[src/rtl/hpu_pkg.sv]
// Shared types and default widths for the HPU address-generation blocks.
package hpu_pkg;

  localparam int ADDR_W = 32;
  localparam int REP_W  = 16;

  typedef enum logic [1:0] {
    S_IDLE,
    S_RUN,
    S_DONE
  } sched_state_t;

endpackage

[src/rtl/agu_loop_sched_loop_cnt.sv]
// Loadable up-counter with a terminal-value compare; used for both the
// address (inner) and pass (outer) loops of agu_loop_sched.
module loop_cnt #(
  parameter int N = 32
) (
  input  logic         clk,
  input  logic         rst,
  input  logic         load,
  input  logic [N-1:0] load_val,
  input  logic         inc,
  input  logic [N-1:0] max_val,
  output logic [N-1:0] cnt,
  output logic         at_max
);

  // load wins over inc so a pass restart never double-steps
  always_ff @(posedge clk) begin
    if (rst) begin
      cnt <= '0;
    end else if (load) begin
      cnt <= load_val;
    end else if (inc) begin
      cnt <= cnt + 1'b1;
    end
  end

  assign at_max = (cnt == max_val);

endmodule

[src/rtl/agu_loop_sched.sv]
// Multi-pass address scheduler: one start issues cfg_rep passes over
// [cfg_ini, cfg_fin] on a valid/ready stream, then pulses done.
module agu_loop_sched
  import hpu_pkg::*;
#(
  parameter int W  = ADDR_W,
  parameter int CW = REP_W
) (
  input  logic          clk,
  input  logic          rst,
  input  logic [W-1:0]  cfg_ini,
  input  logic [W-1:0]  cfg_fin,
  input  logic [CW-1:0] cfg_rep,
  input  logic          start,
  input  logic          addr_ready,
  output logic          addr_valid,
  output logic [W-1:0]  addr,
  output logic          pass_last,
  output logic          addr_last,
  output logic [CW-1:0] pass_idx,
  output logic          busy,
  output logic          done,
  output logic          err,
  output sched_state_t  dbg_state
);

  // Stream handshake: a beat transfers on a cycle where addr_valid and
  // addr_ready are both high; addr_valid never depends on addr_ready, and
  // addr plus all flags are held stable while addr_valid is high and
  // addr_ready is low.

  sched_state_t  state_q, state_d;
  logic [W-1:0]  ini_q, fin_q;
  logic [CW-1:0] rep_q;
  logic          err_q;

  logic          accept, bad_empty, bad_order, hs;
  logic          in_load, in_inc, in_max;
  logic          out_load, out_inc, out_max;
  logic [W-1:0]  in_cnt, in_load_val;
  logic [CW-1:0] out_cnt;

  assign accept    = (state_q == S_IDLE) && start;
  assign bad_empty = (cfg_rep == '0);
  assign bad_order = (cfg_fin < cfg_ini);
  assign hs        = addr_valid && addr_ready;

  always_comb begin
    state_d = state_q;
    case (state_q)
      S_IDLE: begin
        if (start) begin
          state_d = (bad_empty || bad_order) ? S_DONE : S_RUN;
        end
      end
      S_RUN: begin
        if (hs && addr_last) begin
          state_d = S_DONE;
        end
      end
      S_DONE:  state_d = S_IDLE;
      default: state_d = S_IDLE;
    endcase
  end

  always_ff @(posedge clk) begin
    if (rst) begin
      state_q <= S_IDLE;
      ini_q   <= '0;
      fin_q   <= '0;
      rep_q   <= '0;
      err_q   <= 1'b0;
    end else begin
      state_q <= state_d;
      if (accept) begin
        ini_q <= cfg_ini;
        fin_q <= cfg_fin;
        rep_q <= cfg_rep;
        // an empty pass count is a clean no-op, not an error
        err_q <= !bad_empty && bad_order;
      end
    end
  end

  // Inner loop restarts at ini at the end of every pass except the last.
  assign in_load     = accept || (hs && in_max && !out_max);
  assign in_load_val = accept ? cfg_ini : ini_q;
  assign in_inc      = hs && !in_max;

  loop_cnt #(.N(W)) u_addr_cnt (
    .clk      (clk),
    .rst      (rst),
    .load     (in_load),
    .load_val (in_load_val),
    .inc      (in_inc),
    .max_val  (fin_q),
    .cnt      (in_cnt),
    .at_max   (in_max)
  );

  assign out_load = accept;
  assign out_inc  = hs && in_max && !out_max;

  loop_cnt #(.N(CW)) u_pass_cnt (
    .clk      (clk),
    .rst      (rst),
    .load     (out_load),
    .load_val ('0),
    .inc      (out_inc),
    .max_val  (rep_q - 1'b1),
    .cnt      (out_cnt),
    .at_max   (out_max)
  );

  assign addr_valid = (state_q == S_RUN);
  assign addr       = in_cnt;
  assign pass_idx   = out_cnt;
  assign pass_last  = addr_valid && in_max;
  assign addr_last  = pass_last && out_max;
  assign busy       = (state_q != S_IDLE);
  assign done       = (state_q == S_DONE);
  assign err        = done && err_q;
  assign dbg_state  = state_q;

endmodule

[config.mk]
export PLATFORM = ihp-sg13g2
export DESIGN_NAME = agu_loop_sched
export DESIGN_NICKNAME = d
export VERILOG_FILES = /design/src/rtl/hpu_pkg.sv /design/src/rtl/agu_loop_sched_loop_cnt.sv /design/src/rtl/agu_loop_sched.sv
export SDC_FILE = /design/constraint.sdc
export NUM_CORES = 1
export LEC_CHECK = 0
export BUFFER_PORTS_ARGS = -buffer_cell sg13g2_buf_4
export CORE_MARGIN = 22
export CORE_UTILIZATION = 25
export DETAILED_ROUTE_END_ITERATION = 16
export PLACE_DENSITY_LB_ADDON = 0.25
export SYNTH_ARGS = -nofsm -noshare
export SYNTH_HDL_FRONTEND = slang
export SYNTH_SLANG_ARGS = --single-unit
[constraint.sdc]
create_clock -name clk -period 4.9 [get_ports clk]
set_clock_uncertainty 0.2 [all_clocks]
set_input_delay 0.49 -clock clk [delete_from_list [all_inputs] [get_ports clk]]
set_output_delay 0.49 -clock clk [all_outputs]
set_load 0.01 [all_outputs]
[ihp-sg13g2_excerpts/config.mk]
# Some lines of ihp-sg13g2/config.mk
# The design's config.mk overrides what is set with ?=.
export DONT_USE_CELLS += \
sg13g2_lgcp_1 \
sg13g2_sighold \
sg13g2_slgcp_1 \
sg13g2_dfrbp_2
export IO_PLACER_V ?= Metal2
export IO_PLACER_H ?= Metal3
export CORE_MARGIN ?= 17.5
export PLACE_DENSITY ?= 0.65
export MIN_ROUTING_LAYER    ?= Metal2
export MAX_ROUTING_LAYER    ?= Metal5
[ihp-sg13g2_excerpts/tech.lef]
# Some lines of ihp-sg13g2/lef/sg13g2_tech.lef
LAYER Metal1
  TYPE ROUTING ;
  DIRECTION HORIZONTAL ;
  PITCH 0.42 ;
  WIDTH 0.16 ;
END Metal1
LAYER Metal2
  TYPE ROUTING ;
  DIRECTION VERTICAL ;
  PITCH 0.48 ;
  WIDTH 0.20 ;
END Metal2
LAYER Metal3
  TYPE ROUTING ;
  DIRECTION HORIZONTAL ;
  PITCH 0.42 ;
  WIDTH 0.20 ;
END Metal3
LAYER Metal4
  TYPE ROUTING ;
  DIRECTION VERTICAL ;
  PITCH 0.48 ;
  WIDTH 0.20 ;
END Metal4
LAYER Metal5
  TYPE ROUTING ;
  DIRECTION HORIZONTAL ;
  PITCH 0.42 ;
  WIDTH 0.20 ;
END Metal5
# Some lines of ihp-sg13g2/lef/sg13g2_stdcell.lef
SITE CoreSite
  CLASS CORE ;
  SIZE 0.48 BY 3.78 ;
END CoreSite
[ihp-sg13g2_excerpts/setRC.tcl]
# Some lines of ihp-sg13g2/setRC.tcl
# Resistance in kohm and capacitance in pF, per um of wire. Final timing uses extracted values instead.
set_layer_rc -layer Metal2 -resistance 2.53519E-03 -capacitance 1.69121E-04
set_layer_rc -layer Metal3 -resistance 1.54329E-03 -capacitance 1.82832E-04
set_layer_rc -layer Metal4 -resistance 6.31424E-04 -capacitance 1.66454E-04
set_layer_rc -layer Metal5 -resistance 6.84051E-04 -capacitance 8.57431E-05
set_wire_rc -signal -resistance 2.07259E-03 -capacitance 1.73072E-04
set_wire_rc -clock -resistance 2.48603E-03 -capacitance 1.44812E-04
[ihp-sg13g2_excerpts/cells.lib]
/* An excerpt, not the whole library; the values are those that the flow read. It holds, for a
   selection of cell families, the type with the most total area after synthesis of the first run.
   Some cells of the worst setup path after layout of the first run are included. Some of that
   path's arcs have their delay table, in full. Where several tables fit an arc's edges, the slowest
   sets its delay; tables that set no delay on this path are left out. The other tables are samples,
   cut to their first index points. Everything else is left out. */
/* ihp-sg13g2/lib/sg13g2_stdcell_typ_1p20V_25C.lib */
library (sg13g2_stdcell_typ_1p20V_25C) {
  delay_model : table_lookup;
  capacitive_load_unit (1,pf);
  leakage_power_unit : "1pW";
  time_unit : "1ns";
  voltage_unit : "1V";
  nom_temperature : 25;
  nom_voltage : 1.2;
  operating_conditions (sg13g2_stdcell_typ_1p20V_25C) {
    process : 1;
    temperature : 25;
    voltage : 1.2;
  }
  power_lut_template (POWER_7x7ds1) {
    variable_1 : input_transition_time;
    variable_2 : total_output_net_capacitance;
  }
  lu_table_template (TIMING_DELAY_7x7ds1) {
    variable_1 : input_net_transition;
    variable_2 : total_output_net_capacitance;
  }
  power_lut_template (passive_POWER_7x1ds1) {
    variable_1 : input_transition_time;
  }
  cell (sg13g2_a21oi_1) {
    area : 9.072;
    cell_leakage_power : 114.477;
    pin (Y) {
      direction : "output";
      function : "!((A1*A2)+B1)";
    }
    pin (A1) {
      direction : "input";
      capacitance : 0.00301392;
      rise_capacitance : 0.00298592;
      fall_capacitance : 0.00304192;
    }
    pin (A2) {
      direction : "input";
      capacitance : 0.00304949;
      rise_capacitance : 0.00309582;
      fall_capacitance : 0.00300316;
    }
    pin (B1) {
      direction : "input";
      capacitance : 0.00287829;
      rise_capacitance : 0.0029488;
      fall_capacitance : 0.00280779;
    }
  }
  cell (sg13g2_a221oi_1) {
    area : 14.5152;
    pin (Y) {
      direction : "output";
      function : "!((A1*A2)+(B1*B2)+C1)";
      timing () {
        related_pin : "B1";
        timing_sense : negative_unate;
        timing_type : combinational;
        when : "(A1 * !A2 * B2 * !C1)";
        cell_rise (TIMING_DELAY_7x7ds1) {
          index_1 ("0.0186, 0.0966, 0.174, 0.3294, 0.6408, 1.263, 2.5074");
          index_2 ("0.001, 0.0234, 0.039, 0.0648, 0.108, 0.18, 0.3");
          values ( \
            "0.0954356, 0.296232, 0.433787, 0.660945, 1.04095, 1.67418, 2.72955", \
            "0.122105, 0.32595, 0.464102, 0.691878, 1.0722, 1.70558, 2.76193", \
            "0.141586, 0.351917, 0.490416, 0.718543, 1.0994, 1.73289, 2.78956", \
            "0.169938, 0.40228, 0.54362, 0.772564, 1.15366, 1.78748, 2.84372", \
            "0.207464, 0.48954, 0.64349, 0.881386, 1.26593, 1.90095, 2.95675", \
            "0.254606, 0.618826, 0.801697, 1.06937, 1.4767, 2.12261, 3.17955", \
            "0.323366, 0.80188, 1.03714, 1.36095, 1.83484, 2.5348, 3.6255" \
          );
        }
      }
    }
    pin (A1) {
      direction : "input";
      capacitance : 0.00296655;
      rise_capacitance : 0.00294125;
      fall_capacitance : 0.00299185;
    }
    pin (A2) {
      direction : "input";
      capacitance : 0.00300247;
      rise_capacitance : 0.00305076;
      fall_capacitance : 0.00295419;
    }
    pin (B1) {
      direction : "input";
      capacitance : 0.00292453;
      rise_capacitance : 0.00291621;
      fall_capacitance : 0.00293285;
    }
    pin (B2) {
      direction : "input";
      capacitance : 0.00302059;
      rise_capacitance : 0.00308525;
      fall_capacitance : 0.00295594;
    }
    pin (C1) {
      direction : "input";
      capacitance : 0.0028559;
      rise_capacitance : 0.00293337;
      fall_capacitance : 0.00277843;
    }
  }
  cell (sg13g2_and2_2) {
    area : 10.8864;
    pin (X) {
      direction : "output";
      function : "(A*B)";
      timing () {
        related_pin : "B";
        timing_sense : positive_unate;
        timing_type : combinational;
        cell_fall (TIMING_DELAY_7x7ds1) {
          index_1 ("0.0186, 0.0966, 0.174, 0.3294, 0.6408, 1.263, 2.5074");
          index_2 ("0.001, 0.0468, 0.078, 0.1296, 0.216, 0.36, 0.6");
          values ( \
            "0.074497, 0.139171, 0.174708, 0.232381, 0.328443, 0.488032, 0.753832", \
            "0.114146, 0.179688, 0.215261, 0.273043, 0.369015, 0.528655, 0.794549", \
            "0.142229, 0.209803, 0.245501, 0.303353, 0.399345, 0.559058, 0.824932", \
            "0.18397, 0.255724, 0.29167, 0.349391, 0.445371, 0.605014, 0.870596", \
            "0.242549, 0.323511, 0.359714, 0.41697, 0.512888, 0.672195, 0.937362", \
            "0.315957, 0.410957, 0.44954, 0.508176, 0.602222, 0.761617, 1.02617", \
            "0.411332, 0.526276, 0.568827, 0.629233, 0.725502, 0.883789, 1.14748" \
          );
        }
      }
    }
    pin (A) {
      direction : "input";
      capacitance : 0.00253864;
      rise_capacitance : 0.00254264;
      fall_capacitance : 0.00253463;
    }
    pin (B) {
      direction : "input";
      capacitance : 0.00255322;
      rise_capacitance : 0.00261141;
      fall_capacitance : 0.00249503;
    }
  }
  cell (sg13g2_dfrbpq_1) {
    area : 48.9888;
    cell_leakage_power : 510.516;
    pin (Q) {
      direction : "output";
      function : "IQ";
    }
    pin (CLK) {
      direction : "input";
      capacitance : 0.00276968;
      rise_capacitance : 0.00296935;
      fall_capacitance : 0.00253673;
      internal_power () {
        rise_power (passive_POWER_7x1ds1) {
          index_1 ("0.0186, 0.0966, 0.174");
          values ( \
            "0.0110468, 0.0106605, 0.0106869" \
          );
        }
      }
    }
    pin (D) {
      direction : "input";
      capacitance : 0.00141962;
      rise_capacitance : 0.00140953;
      fall_capacitance : 0.00142972;
    }
    pin (RESET_B) {
      direction : "input";
      capacitance : 0.00508666;
      rise_capacitance : 0.00509659;
      fall_capacitance : 0.00507838;
    }
    ff (IQ,IQN) {
      clear : "RESET_B'";
      clocked_on : "CLK";
      next_state : "D";
    }
  }
  cell (sg13g2_nand2_1) {
    area : 7.2576;
    cell_leakage_power : 81.2456;
    pin (Y) {
      direction : "output";
      function : "!(A*B)";
      internal_power () {
        related_pin : "B";
        rise_power (POWER_7x7ds1) {
          index_1 ("0.0186, 0.0966, 0.174");
          index_2 ("0.001, 0.0234, 0.039");
          values ( \
            "0.00191815, 0.00206323, 0.00203896", \
            "0.00176814, 0.00192937, 0.00193448", \
            "0.00188254, 0.00186873, 0.00190522" \
          );
        }
      }
    }
    pin (A) {
      direction : "input";
      capacitance : 0.00288593;
      rise_capacitance : 0.00292764;
      fall_capacitance : 0.00284422;
    }
    pin (B) {
      direction : "input";
      capacitance : 0.00297812;
      rise_capacitance : 0.00309603;
      fall_capacitance : 0.0028602;
    }
  }
  cell (sg13g2_nand4_1) {
    area : 10.8864;
    pin (Y) {
      direction : "output";
      function : "!(A*B*C*D)";
      timing () {
        related_pin : "A";
        timing_sense : negative_unate;
        timing_type : combinational;
        cell_fall (TIMING_DELAY_7x7ds1) {
          index_1 ("0.0186, 0.0966, 0.174, 0.3294, 0.6408, 1.263, 2.5074");
          index_2 ("0.001, 0.0234, 0.039, 0.0648, 0.108, 0.18, 0.3");
          values ( \
            "0.0571422, 0.23621, 0.358715, 0.560983, 0.899797, 1.46363, 2.40448", \
            "0.0832838, 0.269501, 0.392465, 0.595222, 0.934148, 1.49842, 2.43911", \
            "0.101703, 0.302745, 0.426483, 0.629321, 0.968394, 1.53301, 2.47339", \
            "0.128065, 0.362824, 0.492718, 0.69756, 1.03638, 1.60097, 2.54196", \
            "0.166688, 0.458366, 0.607765, 0.829731, 1.17673, 1.74079, 2.68016", \
            "0.222943, 0.598115, 0.783269, 1.04512, 1.43144, 2.02012, 2.9652", \
            "0.306275, 0.798252, 1.03454, 1.36326, 1.83016, 2.50546, 3.51282" \
          );
        }
      }
    }
    pin (A) {
      direction : "input";
      capacitance : 0.00287103;
      rise_capacitance : 0.00290247;
      fall_capacitance : 0.00283958;
    }
    pin (B) {
      direction : "input";
      capacitance : 0.00301034;
      rise_capacitance : 0.00310698;
      fall_capacitance : 0.00291369;
    }
    pin (C) {
      direction : "input";
      capacitance : 0.00302907;
      rise_capacitance : 0.00313842;
      fall_capacitance : 0.00291972;
    }
    pin (D) {
      direction : "input";
      capacitance : 0.00299934;
      rise_capacitance : 0.00312127;
      fall_capacitance : 0.00287742;
    }
  }
  cell (sg13g2_xnor2_1) {
    area : 14.5152;
    cell_leakage_power : 194.767;
    pin (Y) {
      direction : "output";
      function : "!(A^B)";
    }
    pin (A) {
      direction : "input";
      capacitance : 0.00562179;
      rise_capacitance : 0.00565498;
      fall_capacitance : 0.0055886;
    }
    pin (B) {
      direction : "input";
      capacitance : 0.00508831;
      rise_capacitance : 0.00510961;
      fall_capacitance : 0.00506701;
    }
  }
}
Word-level counts from Yosys, hierarchy flattened
Cells that the tools add are included.
Widths: inputs -> output; s select.
- add/sub/neg operators: 3
- multiply operators: 0
- divide/modulo/power cells: 0
- order comparisons: 1
- equal/unequal tests: 6
- shift operators: 0
- multiplexer cells: 7
- bitwise gates (word level): 0
- reduce and logical (&&, ||, !) cells: 21
- operators by type and width (kind ; count):
    $mux 32 ; 3
    $add 32x1->32 const B ; 1
    $eq 32x32->1 ; 1
    $lt 32x32->1 ; 1
    $add 16x1->16 const B ; 1
    $eq 16x16->1 ; 1
    $logic_not 16->1 ; 1
    $sub 16x1->16 const B ; 1
    $logic_and 1x1->1 ; 10
    $mux 2 ; 3
    $pmux 2 s2 ; 1
    $reduce_bool 2->1 ; 2
    $logic_not 1->1 ; 3
    $eq 2x1->1 const B ; 1
    $eq 2x2->1 const B ; 1
    $logic_not 2->1 ; 1
    $logic_or 1x1->1 ; 2
    $ne 2x1->1 const B ; 1
    $ne 2x2->1 const B ; 1
    $reduce_and 2->1 ; 1
    $reduce_or 2->1 ; 1
- bits in registers: 131
- bits in latches: 0
- bits in writable memories: 0
- memory bits (read-only): 0
- bits of input ports: 84
- output and inout port bits: 56
- logic and storage cells: 45
- memories: 0

Depth between registers and ports, before layout
Gate-level depths: netlist of the first run.
- word-level depth: 6
- gate-level depth with buffers: 13
- depth with buffers taken out: 8

Hierarchy
Synthesis of the first run repeated with hierarchy kept, for this count alone.
- cells, all modules: 896
- area, all modules: 14208.5 um2
- modules (own cells, without submodules) (module ; instances ; cells each ; area each (um2) ; seq. area each (um2)):
    agu_loop_sched ; 1 ; 508 ; 8119.3 ; 4066.1
    loop_cnt at u_addr_cnt ; 1 ; 254 ; 3971.7 ; 1567.6
    loop_cnt at u_pass_cnt ; 1 ; 134 ; 2117.4 ; 783.8

Least setup slack after synthesis of the first run
No wires, ideal clock.
- path kind: register to output
- start point: register rep_q[0]
- end point: output addr_last
- arrival: 1426 ps
- data required time: 4210 ps
- slack: 2784 ps
- cell stages (with the launch flop): 8
- path buffers: 1
- path through: dfrbpq_1 -> buf_8 -> nor4_2 -> nand4_1 -> mux2_1 -> a221oi_1 -> nand2_1 -> nor4_1
- cells in the longest elaborated chain, start to end: 3
- ends and longest elaborated chain (what ; RTL line ; source):
    start, declared ; agu_loop_sched.sv:34 ; logic [CW-1:0] rep_q;
    start signal, assigned ; agu_loop_sched.sv:78 ; rep_q <= cfg_rep;
    $sub 16x1->16 ; agu_loop_sched.sv:110 ; .max_val (rep_q - 1'b1),
    $eq 16x16->1 ; agu_loop_sched_loop_cnt.sv:27 ; assign at_max = (cnt == max_val);
    $logic_and 1x1->1 ; agu_loop_sched.sv:119 ; assign addr_last = pass_last && out_max;
    end, declared ; agu_loop_sched.sv:19 ; output logic addr_last,
No other way between the ends.

Worst setup path after layout of the first run
- start point: register rep_q[0]
- end point: register u_addr_cnt.cnt[4]
- cells in the longest elaborated chain, start to end: 6
- elaborated cells between the ends (all ways): 7
- classes of those cells: add/sub: 1; eq/ne: 1; mux: 1; reduce/logical: 4
- ends and longest elaborated chain (what ; RTL line ; source):
    $sub 16x1->16 (*) ; agu_loop_sched.sv:110 ;
    $eq 16x16->1 (*) ; agu_loop_sched_loop_cnt.sv:27 ;
    $logic_not 1->1 (*) ; agu_loop_sched.sv:86 ; assign in_load = accept || (hs && in_max && !out_max);
    $logic_and 1x1->1 (*) ; agu_loop_sched.sv:86 ;
    $logic_or 1x1->1 (*) ; agu_loop_sched.sv:86 ;
    $mux 32 or $reduce_bool 2->1 (tied branches) ; -- ;
    end signal, assigned ; agu_loop_sched_loop_cnt.sv:21 ; cnt <= load_val;
    end signal, assigned ; agu_loop_sched_loop_cnt.sv:23 ; cnt <= cnt + 1'b1;
    end, declared ; agu_loop_sched_loop_cnt.sv:12 ; output logic [N-1:0] cnt,
Every way passes the cells marked *; elsewhere a longest branch is shown, timed or not.
A chain may end at the register's enable or synchronous reset.

The excerpt's cells in the synthesized netlist of the first run
- cells by type (library cell ; count ; total area (um2)):
    dfrbpq_1 ; 131 ; 6417.5
    nand2_1 ; 187 ; 1357.2
    a21oi_1 ; 142 ; 1288.2
    xnor2_1 ; 47 ; 682.2
    a221oi_1 ; 28 ; 406.4
    nand4_1 ; 29 ; 315.7
    and2_2 ; 1 ; 10.9
    other types (27) ; 457 ; 4368.8
    all cells ; 1022 ; 14846.9

Worst setup path after layout of the first run, arc by arc
With extracted wires. A load is pins plus wire; the timer also models wire resistance, so a delay can differ from the table's value at that load.
- path kind: register to register
- clock arrival at the launching flip-flop: 0.3646 ns
- arc by arc (library cell ; arc ; transitions ; wire delay to the input (ns) ; slew at the input (ns) ; output load (pF) ; cell delay (ns)):
    dfrbpq_1 ; CLK->Q ; rise->fall ; 0.0000 ; 0.0221 ; 0.0256 ; 0.2155
    nor4_2 ; A->Y ; fall->rise ; 0.0002 ; 0.0842 ; 0.0348 ; 0.3354
    nand4_1 ; B->Y ; rise->fall ; 0.0010 ; 0.3398 ; 0.0116 ; 0.2505
    mux2_1 ; S->X ; fall->fall ; 0.0001 ; 0.1914 ; 0.0043 ; 0.1743
    a221oi_1 ; A2->Y ; fall->rise ; 0.0000 ; 0.0395 ; 0.0143 ; 0.2452
    nand4_1 ; A->Y ; rise->fall ; 0.0002 ; 0.2374 ; 0.0370 ; 0.4368
    and2_2 ; B->X ; fall->fall ; 0.0008 ; 0.4349 ; 0.0275 ; 0.2470
    buf_1 ; A->X ; fall->fall ; 0.0001 ; 0.0674 ; 0.0406 ; 0.1670
    buf_1 ; A->X ; fall->fall ; 0.0009 ; 0.1308 ; 0.0265 ; 0.1583
    buf_1 ; A->X ; fall->fall ; 0.0004 ; 0.0889 ; 0.0460 ; 0.1885
    a221oi_1 ; B1->Y ; fall->rise ; 0.0007 ; 0.1474 ; 0.0067 ; 0.1874
    a21oi_1 ; A2->Y ; rise->fall ; 0.0001 ; 0.1512 ; 0.0036 ; 0.0992
- arrival: 3.0743 ns
- data required time: 4.9425 ns
- slack: 1.8683 ns

==> flow_summary.json, run 1 <==
{
  "synth_area_leaders": "dfrbpq_1 (43%), nand2_1 (9.1%), a21oi_1 (8.7%)",
  "start_kind": "register",
  "cts.path.max_buffers": 3,
  "cts_tree": "built",
  "overflow": 0,
  "synth_cell_types": 34,
  "rsz0062_at_grt": "no",
  "area_growth_pct": 28.4,
  "port_buffers": 139,
  "synth_ff_type": "dfrbpq_1",
  "slew_violations": 0,
  "drive_above_1_share": 0.148,
  "num_antenna_cells": 0,
  "drt_iter0_markers": 347,
  "drt-total-wl_um": 41300,
  "htree_levels": 5,
  "crit_arrival_ps": 3070,
  "finalCritPeriodShare": 0.619,
  "peakVddDrop_v": 0.00376,
  "synth_warnings": 1,
  "grt_pass1_wl_um": 61200,
  "io_pins": 140,
  "drv_fanout": 1,
  "cts_buffers": 49,
  "synth_area_leader_cell": "dfrbpq_1",
  "min_period_ps": 3030,
  "end_kind": "register",
  "wire_per_inst_um": 31.0,
  "p_leak_uw": 2.58,
  "finalSetupViolCount": 0,
  "slew_headroom": 0.824,
  "ctsResizeCount": 0,
  "status": "finished, violations left",
  "grt_pass1_vias": 8203,
  "place_congestion": 0.521,
  "tns_ps": 0,
  "design.die.area_um2": 82800,
  "remaining_drc_errors": 0,
  "seq_area_frac_synth": 0.432,
  "cellPowerDensity_nw_per_um2": 175,
  "synth_seq_cells": 131,
  "dr_total_vias": 7791,
  "tap_cells": 0,
  "clock_latency_ps": 370,
  "path_max_fanout": 8,
  "dieWidth_um": 288,
  "die_y_um": 288,
  "hpwl_um": 33800,
  "start_util": 0.252,
  "synth_top_area_frac": 0.432,
  "clk_pin_slew_ps": 20,
  "violations": "max-fanout violations",
  "cts_setup_buffers": 0,
  "grt_util_all_layers": 0.0665,
  "syn_inst": 1022,
  "clock-sinks": 131,
  "fillerInstances": 3959,
  "worstPathRequired_ps": 4940,
  "synth_commonest_cells": "nand2_1 (187), a21oi_1 (142), dfrbpq_1 (131)",
  "maxCapViolCount": 0,
  "grt_max_degree": 17,
  "min_path_type": "in -> reg",
  "layout.nets": 1415,
  "netlist_area_um2": 14800,
  "final_util": 0.324,
  "critical_path_class": "reg -> reg",
  "ant_nets": 0,
  "antenna_found_initial": 0,
  "via_per_inst": 5.85,
  "cts-root-buf": "buf_8",
  "syn_area_per_cell_um2": 14.5,
  "dr.pass1.iters": 5,
  "postCtsHoldBufs": 0,
  "synth.most_common_cell": "nand2_1",
  "worst_pin_slew_ps": 441,
  "fp.coreArea_um2": 58900,
  "max_freq_mhz": 330,
  "num_rows": 64,
  "hold_violations": 0
}
==> worst max-delay path, stage by stage (launching register included) <==
cell and delay (ps):
dfrbpq_1 220, nor4_2 340, nand4_1 250, mux2_1 170, a221oi_1 250, nand4_1 440, and2_2 250, buf_1 170
buf_1 160, buf_1 190, a221oi_1 190, a21oi_1 100
==> path summary, 6_finish.rpt <==
path | slack, ps | cells past startpoint | from | endpoint
worst min-delay path | 70 | 2 | rst | rep_q[12]$_SDFFE_PP0P_
worst max-delay path | 1870 | 11 | rep_q[0]$_SDFFE_PP0P_ | u_addr_cnt.cnt[4]$_SDFFE_PP0P_
worst min register to register | 100 | 2 | ini_q[21]$_SDFF_PP0_ | ini_q[21]$_SDFF_PP0_
worst max register to register | 1870 | 11 | rep_q[0]$_SDFFE_PP0P_ | u_addr_cnt.cnt[4]$_SDFFE_PP0P_
==> state kept, by name (all words and copies together), names as in the netlist <==
register and count:
u_addr_cnt.cnt 32, fin_q 32, err_q 1, u_pass_cnt.cnt 16
ini_q 32, dbg_state 2, rep_q 16
==> per-layer routing <==
layer / wire (um) / GRT usage / part of all wire / vias to the layer above
Metal1: - / - / - / 4111
Metal2: 21800 / 0.161 / 0.53 / 3567
Metal3: 18900 / 0.110 / 0.46 / 110
Metal4: 629 / 0.000264 / 0.015 / 3
Metal5: 11 / 0 / 0.00027 / -
==> stage by stage <==
stage	cells	worst slack (ps)	hold WS, ps	instance area (um^2)	power (uW)
2_1_floorplan	1152	2780	65.7	15800	1800
3_3_place_gp	1280	2040	87.0	17500	1960
3_5_place_dp	1280	1890	91.5	17500	1970
4_1_cts	1332	1890	50.1	19100	3350
5_1_grt	1332	1640	44.4	19100	3460
6_report	1332	1870	71.1	19100	3340
==> cell usage in the layout (no fill, tap or decap), types with 8 or more instances in the layout <==
| master | count |
|---|---|
| inv_1 | 38 |
| xnor2_1 | 47 |
| buf_4 | 139 |
| a221oi_1 | 28 |
| nand4_1 | 29 |
| and3_1 | 11 |
| buf_16 | 16 |
| buf_8 | 33 |
| nand3_1 | 30 |
| dfrbpq_1 | 131 |
| nor3_1 | 21 |
| xor2_1 | 20 |
| buf_1 | 71 |
| and2_1 | 20 |
| a22oi_1 | 8 |
| a21oi_1 | 142 |
| nor2_1 | 51 |
| o21ai_1 | 70 |
| nor4_1 | 18 |
| nand2_1 | 187 |
| tiehi | 131 |
| nor2b_1 | 22 |
| nand2b_1 | 32 |
==> power by group <==
group          switching, uW  internal, uW
sequential              52.7          1540
clock                    412           968
combinational            210           153
==> kinds of logic (layout without fill, tap and decap cells) <==
family | Yosys count | in the layout | share of synthesized area
AO/OA/AOI/OAI | 253 | 253 | 0.167
multiplexers | 6 | 6 | 0.00733
flip-flops | 131 | 131 | 0.432
AND/OR/NAND/NOR | 447 | 447 | 0.262
XOR/XNOR | 67 | 67 | 0.0655
buffers and inverters | 117 | 297 | 0.0659
other | 1 | 131 | 0.000489
==> area by class of cell <==
cell class              instances  area, um^2  share of cell area
clock inverters                 3        16.3            0.000857
repair buffers                210        2530               0.133
flip-flops and latches        131        6420               0.337
tie cells                     131         951              0.0499
multi-input cells             773        7440               0.391
inverters                      35         191              0.0100
clock buffers                  49        1500              0.0789
Power figures use the tool's default switching activity.
==> run 2, diff against run 1 <==
clock period = 3 ns   (was 4.9 ns; I/O delays follow)
==> flow_summary.json, run 2 (same netlist as run 1, synthesis figures left out) <==
{
  "status": "finished, violations left",
  "violations": "max-fanout violations",
  "max_freq_mhz": 363,
  "finalSetupViolCount": 0,
  "htree_levels": 5,
  "grt_max_degree": 17,
  "path_max_fanout": 7,
  "remaining_drc_errors": 0,
  "layout.nets": 1503,
  "clock_latency_ps": 380,
  "dp_worst_setup_slack_ps": 481,
  "min_period_ps": 2760,
  "wire_per_inst_um": 29.2,
  "start_util": 0.252,
  "drv_fanout": 1,
  "fp.coreArea_um2": 58900,
  "num_rows": 64,
  "hpwl_um": 33600,
  "fillerInstances": 3837,
  "die_y_um": 288,
  "grt_pass1_wl_um": 62300,
  "wl_metal3_um": 19100,
  "end_kind": "output pin",
  "hold_violations": 0,
  "rsz0062_at_grt": "no",
  "grt_pass1_vias": 8561,
  "worstPathRequired_ps": 2500,
  "clk_pin_slew_ps": 20,
  "dr_total_vias": 8095,
  "wl_metal4_um": 860,
  "cts-root-buf": "buf_8",
  "place_area_um2": 17600,
  "slew_violations": 0,
  "port_buffers": 139,
  "wl_metal2_um": 21500,
  "tns_ps": 0,
  "num_antenna_cells": 0,
  "critical_path_class": "reg -> out",
  "drive_above_1_share": 0.139,
  "drt-total-wl_um": 41400,
  "io_pins": 140,
  "instances_no_fill": 1420,
  "area_growth_pct": 37.6,
  "worst_pin_slew_ps": 540,
  "tap_cells": 0,
  "layout_commonest_cell": "nand2_1",
  "drt_iter0_markers": 374,
  "peakVddDrop_v": 0.00481,
  "setup_ws_ps": 245,
  "finalCritPeriodShare": 0.918,
  "regArea_um2": 6420,
  "multi_input_area_um2": 7440,
  "cellPowerDensity_nw_per_um2": 270,
  "maxCapViolCount": 0,
  "cts_buffers": 49,
  "via_per_inst": 5.70,
  "ant_nets": 0,
  "dieWidth_um": 288,
  "final_cell_mix": "nand2_1 (187), a21oi_1 (142), buf_4 (140)",
  "cts_tree": "built",
  "clock-sinks": 131,
  "cts.path.max_buffers": 3,
  "p_leak_uw": 2.53,
  "dpl.cell_count": 1288,
  "slew_headroom": 0.785,
  "final_cell_area_um2": 20400,
  "design.die.area_um2": 82800,
  "grt_util_all_layers": 0.0672,
  "dr.pass1.iters": 4,
  "cts_setup_buffers": 0,
  "place_congestion": 0.517,
  "start_kind": "register",
  "overflow": 0,
  "reg.largest.list": "fin_q x32, ini_q x32, u_addr_cnt.cnt x32",
  "antenna_found_initial": 0,
  "min_path_type": "in -> reg",
  "crit_arrival_ps": 2260
}
## run 2: changes by cell type in the layout (fill, tap and decap cells not counted), sizes merged
cell,previous run,this run
buf,259,267
dlygate4sd3,0,80
## run 2: power breakdown
part | total (uW) | internal [uW] | switching (uW)
Combinational | 669 | 308 | 361
Sequential | 2590 | 2510 | 81.5
Clock | 2250 | 1580 | 666
Total | 5510 | 4400 | 1110
## run 2: worst paths after layout
check,depth (start not counted),endpoint,from,slack [ps]
min reg2reg,2,ini_q[21]$_SDFF_PP0_,ini_q[21]$_SDFF_PP0_,100
max reg2reg,9,u_addr_cnt.cnt[16]$_SDFFE_PP0P_,rep_q[0]$_SDFFE_PP0P_,470
min,4,ini_q[23]$_SDFF_PP0_,cfg_ini[23],30
max,7,addr_last,rep_q[0]$_SDFFE_PP0P_,240
## run 2: cell type report
class,instances,area share
clock buffer,49,0.0736
tie,131,0.0465
multi-input combinational,773,0.364
inverter,35,0.00933
sequential,131,0.314
timing repair buffer,298,0.191
clock inverter,3,0.000799
## run 2: routing by layer
metal   global-route usage  part of all wire  vias up
Metal1                   -                 -     4284
Metal5                   0           0.00039        -
Metal2               0.160              0.52     3696
Metal3               0.112              0.46      113
Metal4             0.00153             0.021        2
## run 2: stage by stage
step / power (uW) / hold slack [ps] / util
2_1_floorplan: 2930 / 65.7 / -
3_3_place_gp: 3210 / 88.6 / 0.299
3_5_place_dp: 3210 / 91.2 / 0.299
4_1_cts: 5550 / 6.75 / 0.347
5_1_grt: 5720 / 13.8 / 0.347
6_report: 5510 / 29.3 / 0.347
## run 2: worst max-delay path: stages, from the launching register on
cell and delay, ps:
dfrbpq_1 220, nor4_2 320, nand4_1 250, mux2_1 170
a221oi_1 290, nand2_1 240, nor4_1 220, buf_4 170
## run 2: repair_timing
item                      4_1_cts  5_1_grt
hold endpoints to repair       95        0
hold buffers                   80        0
gates resized for setup         0        0
==> run 3, diff against run 2 <==
HOLD_SLACK_MARGIN = 0.1   (was unset)
==> flow_summary.json, run 3 (same netlist as run 1, synthesis figures left out) <==
{
  "start_util": 0.252,
  "p_leak_uw": 2.52,
  "overflow": 0,
  "max_freq_mhz": 363,
  "ctsResizeCount": 0,
  "dr.pass1.iters": 5,
  "postCtsHoldBufs": 85,
  "layout_commonest_cell": "nand2_1",
  "fp.coreArea_um2": 58900,
  "crit_arrival_ps": 2260,
  "drt-total-wl_um": 41600,
  "fillerInstances": 3832,
  "rsz0062_at_grt": "no",
  "worstHoldStart": "ini_q[10]$_SDFF_PP0_",
  "drv_fanout": 1,
  "design.die.area_um2": 82800,
  "min_period_ps": 2760,
  "grt_max_degree": 17,
  "hold_violations": 0,
  "layout.nets": 1508,
  "place_congestion": 0.517,
  "final_cell_area_um2": 20500,
  "dieWidth_um": 288,
  "clock-sinks": 131,
  "area_growth_pct": 38.1,
  "regToRegStartpoint": "rep_q[0]$_SDFFE_PP0P_",
  "hold_depth": 2,
  "ant_nets": 0,
  "tns_ps": 0,
  "multi_input_area_um2": 7440,
  "status": "finished, violations left",
  "remaining_drc_errors": 0,
  "slew_headroom": 0.797,
  "start_kind": "register",
  "via_per_inst": 5.72,
  "num_antenna_cells": 0,
  "tap_cells": 0,
  "place_area_um2": 17600,
  "cts_tree": "built",
  "regArea_um2": 6420,
  "drt_iter0_markers": 372,
  "cts-root-buf": "buf_8",
  "final_cell_mix": "nand2_1 (187), a21oi_1 (142), buf_4 (140)",
  "violations": "max-fanout violations",
  "path_max_fanout": 7,
  "grt_util_all_layers": 0.0674,
  "drive_above_1_share": 0.139,
  "antenna_found_initial": 0,
  "end_kind": "output pin",
  "worst_pin_slew_ps": 508,
  "clock_latency_ps": 380,
  "rr_worst_depth": 9,
  "rrSetupSlack_ps": 460,
  "hpwl_um": 33600,
  "maxCapViolCount": 0,
  "io_pins": 140,
  "rr_endpoint": "u_addr_cnt.cnt[16]$_SDFFE_PP0P_",
  "num_rows": 64,
  "peakVddDrop_v": 0.00481,
  "reg.largest.list": "fin_q x32, ini_q x32, u_addr_cnt.cnt x32",
  "cts_setup_buffers": 0,
  "min_to": "ini_q[10]$_SDFF_PP0_",
  "dr_total_vias": 8145,
  "port_buffers": 139,
  "grt_pass1_vias": 8577,
  "cts_buffers": 49,
  "htree_levels": 5,
  "cellPowerDensity_nw_per_um2": 269,
  "critical_path_class": "reg -> out",
  "finalCritPeriodShare": 0.919,
  "worstPathRequired_ps": 2500,
  "grt_pass1_wl_um": 62500,
  "wire_per_inst_um": 29.2,
  "min_path_type": "reg -> reg",
  "finalSetupViolCount": 0,
  "clk_pin_slew_ps": 20,
  "cts.path.max_buffers": 3,
  "slew_violations": 0,
  "die_y_um": 288
}
-- run 3: how the worst max path moves through the flow --
stage | depth (start not counted) | end | startpoint
3_3_place_gp | 9 | u_addr_cnt.cnt[17]$_SDFFE_PP0P_ | rep_q[0]$_SDFFE_PP0P_
2_1_floorplan | 12 | u_addr_cnt.cnt[11]$_SDFFE_PP0P_ | rep_q[0]$_SDFFE_PP0P_
6_report | 7 | addr_last | rep_q[0]$_SDFFE_PP0P_
5_1_grt | 7 | addr_last | rep_q[0]$_SDFFE_PP0P_
4_1_cts | 7 | addr_last | rep_q[0]$_SDFFE_PP0P_
3_5_place_dp | 9 | u_addr_cnt.cnt[16]$_SDFFE_PP0P_ | rep_q[0]$_SDFFE_PP0P_
-- run 3: final cells by class --
| cell class | instances | area share |
|---|---|---|
| sequential | 131 | 0.313 |
| clock inverter | 3 | 0.000796 |
| timing repair buffer | 303 | 0.194 |
| clock buffer | 49 | 0.0733 |
| inverter | 35 | 0.00929 |
| tie | 131 | 0.0464 |
| multi-input combinational | 773 | 0.363 |
-- run 3: report_power, final --
group	switching [uW]	internal (uW)
registers	81.8	2510
clock network	663	1580
logic	362	312
-- run 3: through the flow --
stage | cells | hold slack, ps | util | setup slack, ps | total power, uW
finish | 1425 | 98.8 | 0.348 | 244 | 5510
global route | 1425 | 109 | 0.348 | 65.9 | 5720
CTS | 1425 | 101 | 0.348 | 252 | 5550
detailed placement | 1288 | 91.2 | 0.299 | 481 | 3210
global placement | 1288 | 88.6 | 0.299 | 488 | 3210
floorplan | 1152 | 65.7 | - | 949 | 2930
-- run 3: layer usage --
metal	GRT usage	up-vias	routed length, um
Metal5	0	-	3
Metal4	0.00153	4	1060
Metal3	0.112	147	19100
Metal2	0.161	3701	21500
Metal1	-	4293	-
-- run 3: worst max-delay path, cell delays in order, from the launching register on --
cell      delay (ps)
dfrbpq_1         220
nor4_2           330
nand4_1          250
mux2_1           170
a221oi_1         290
nand2_1          240
nor4_1           220
buf_4            170
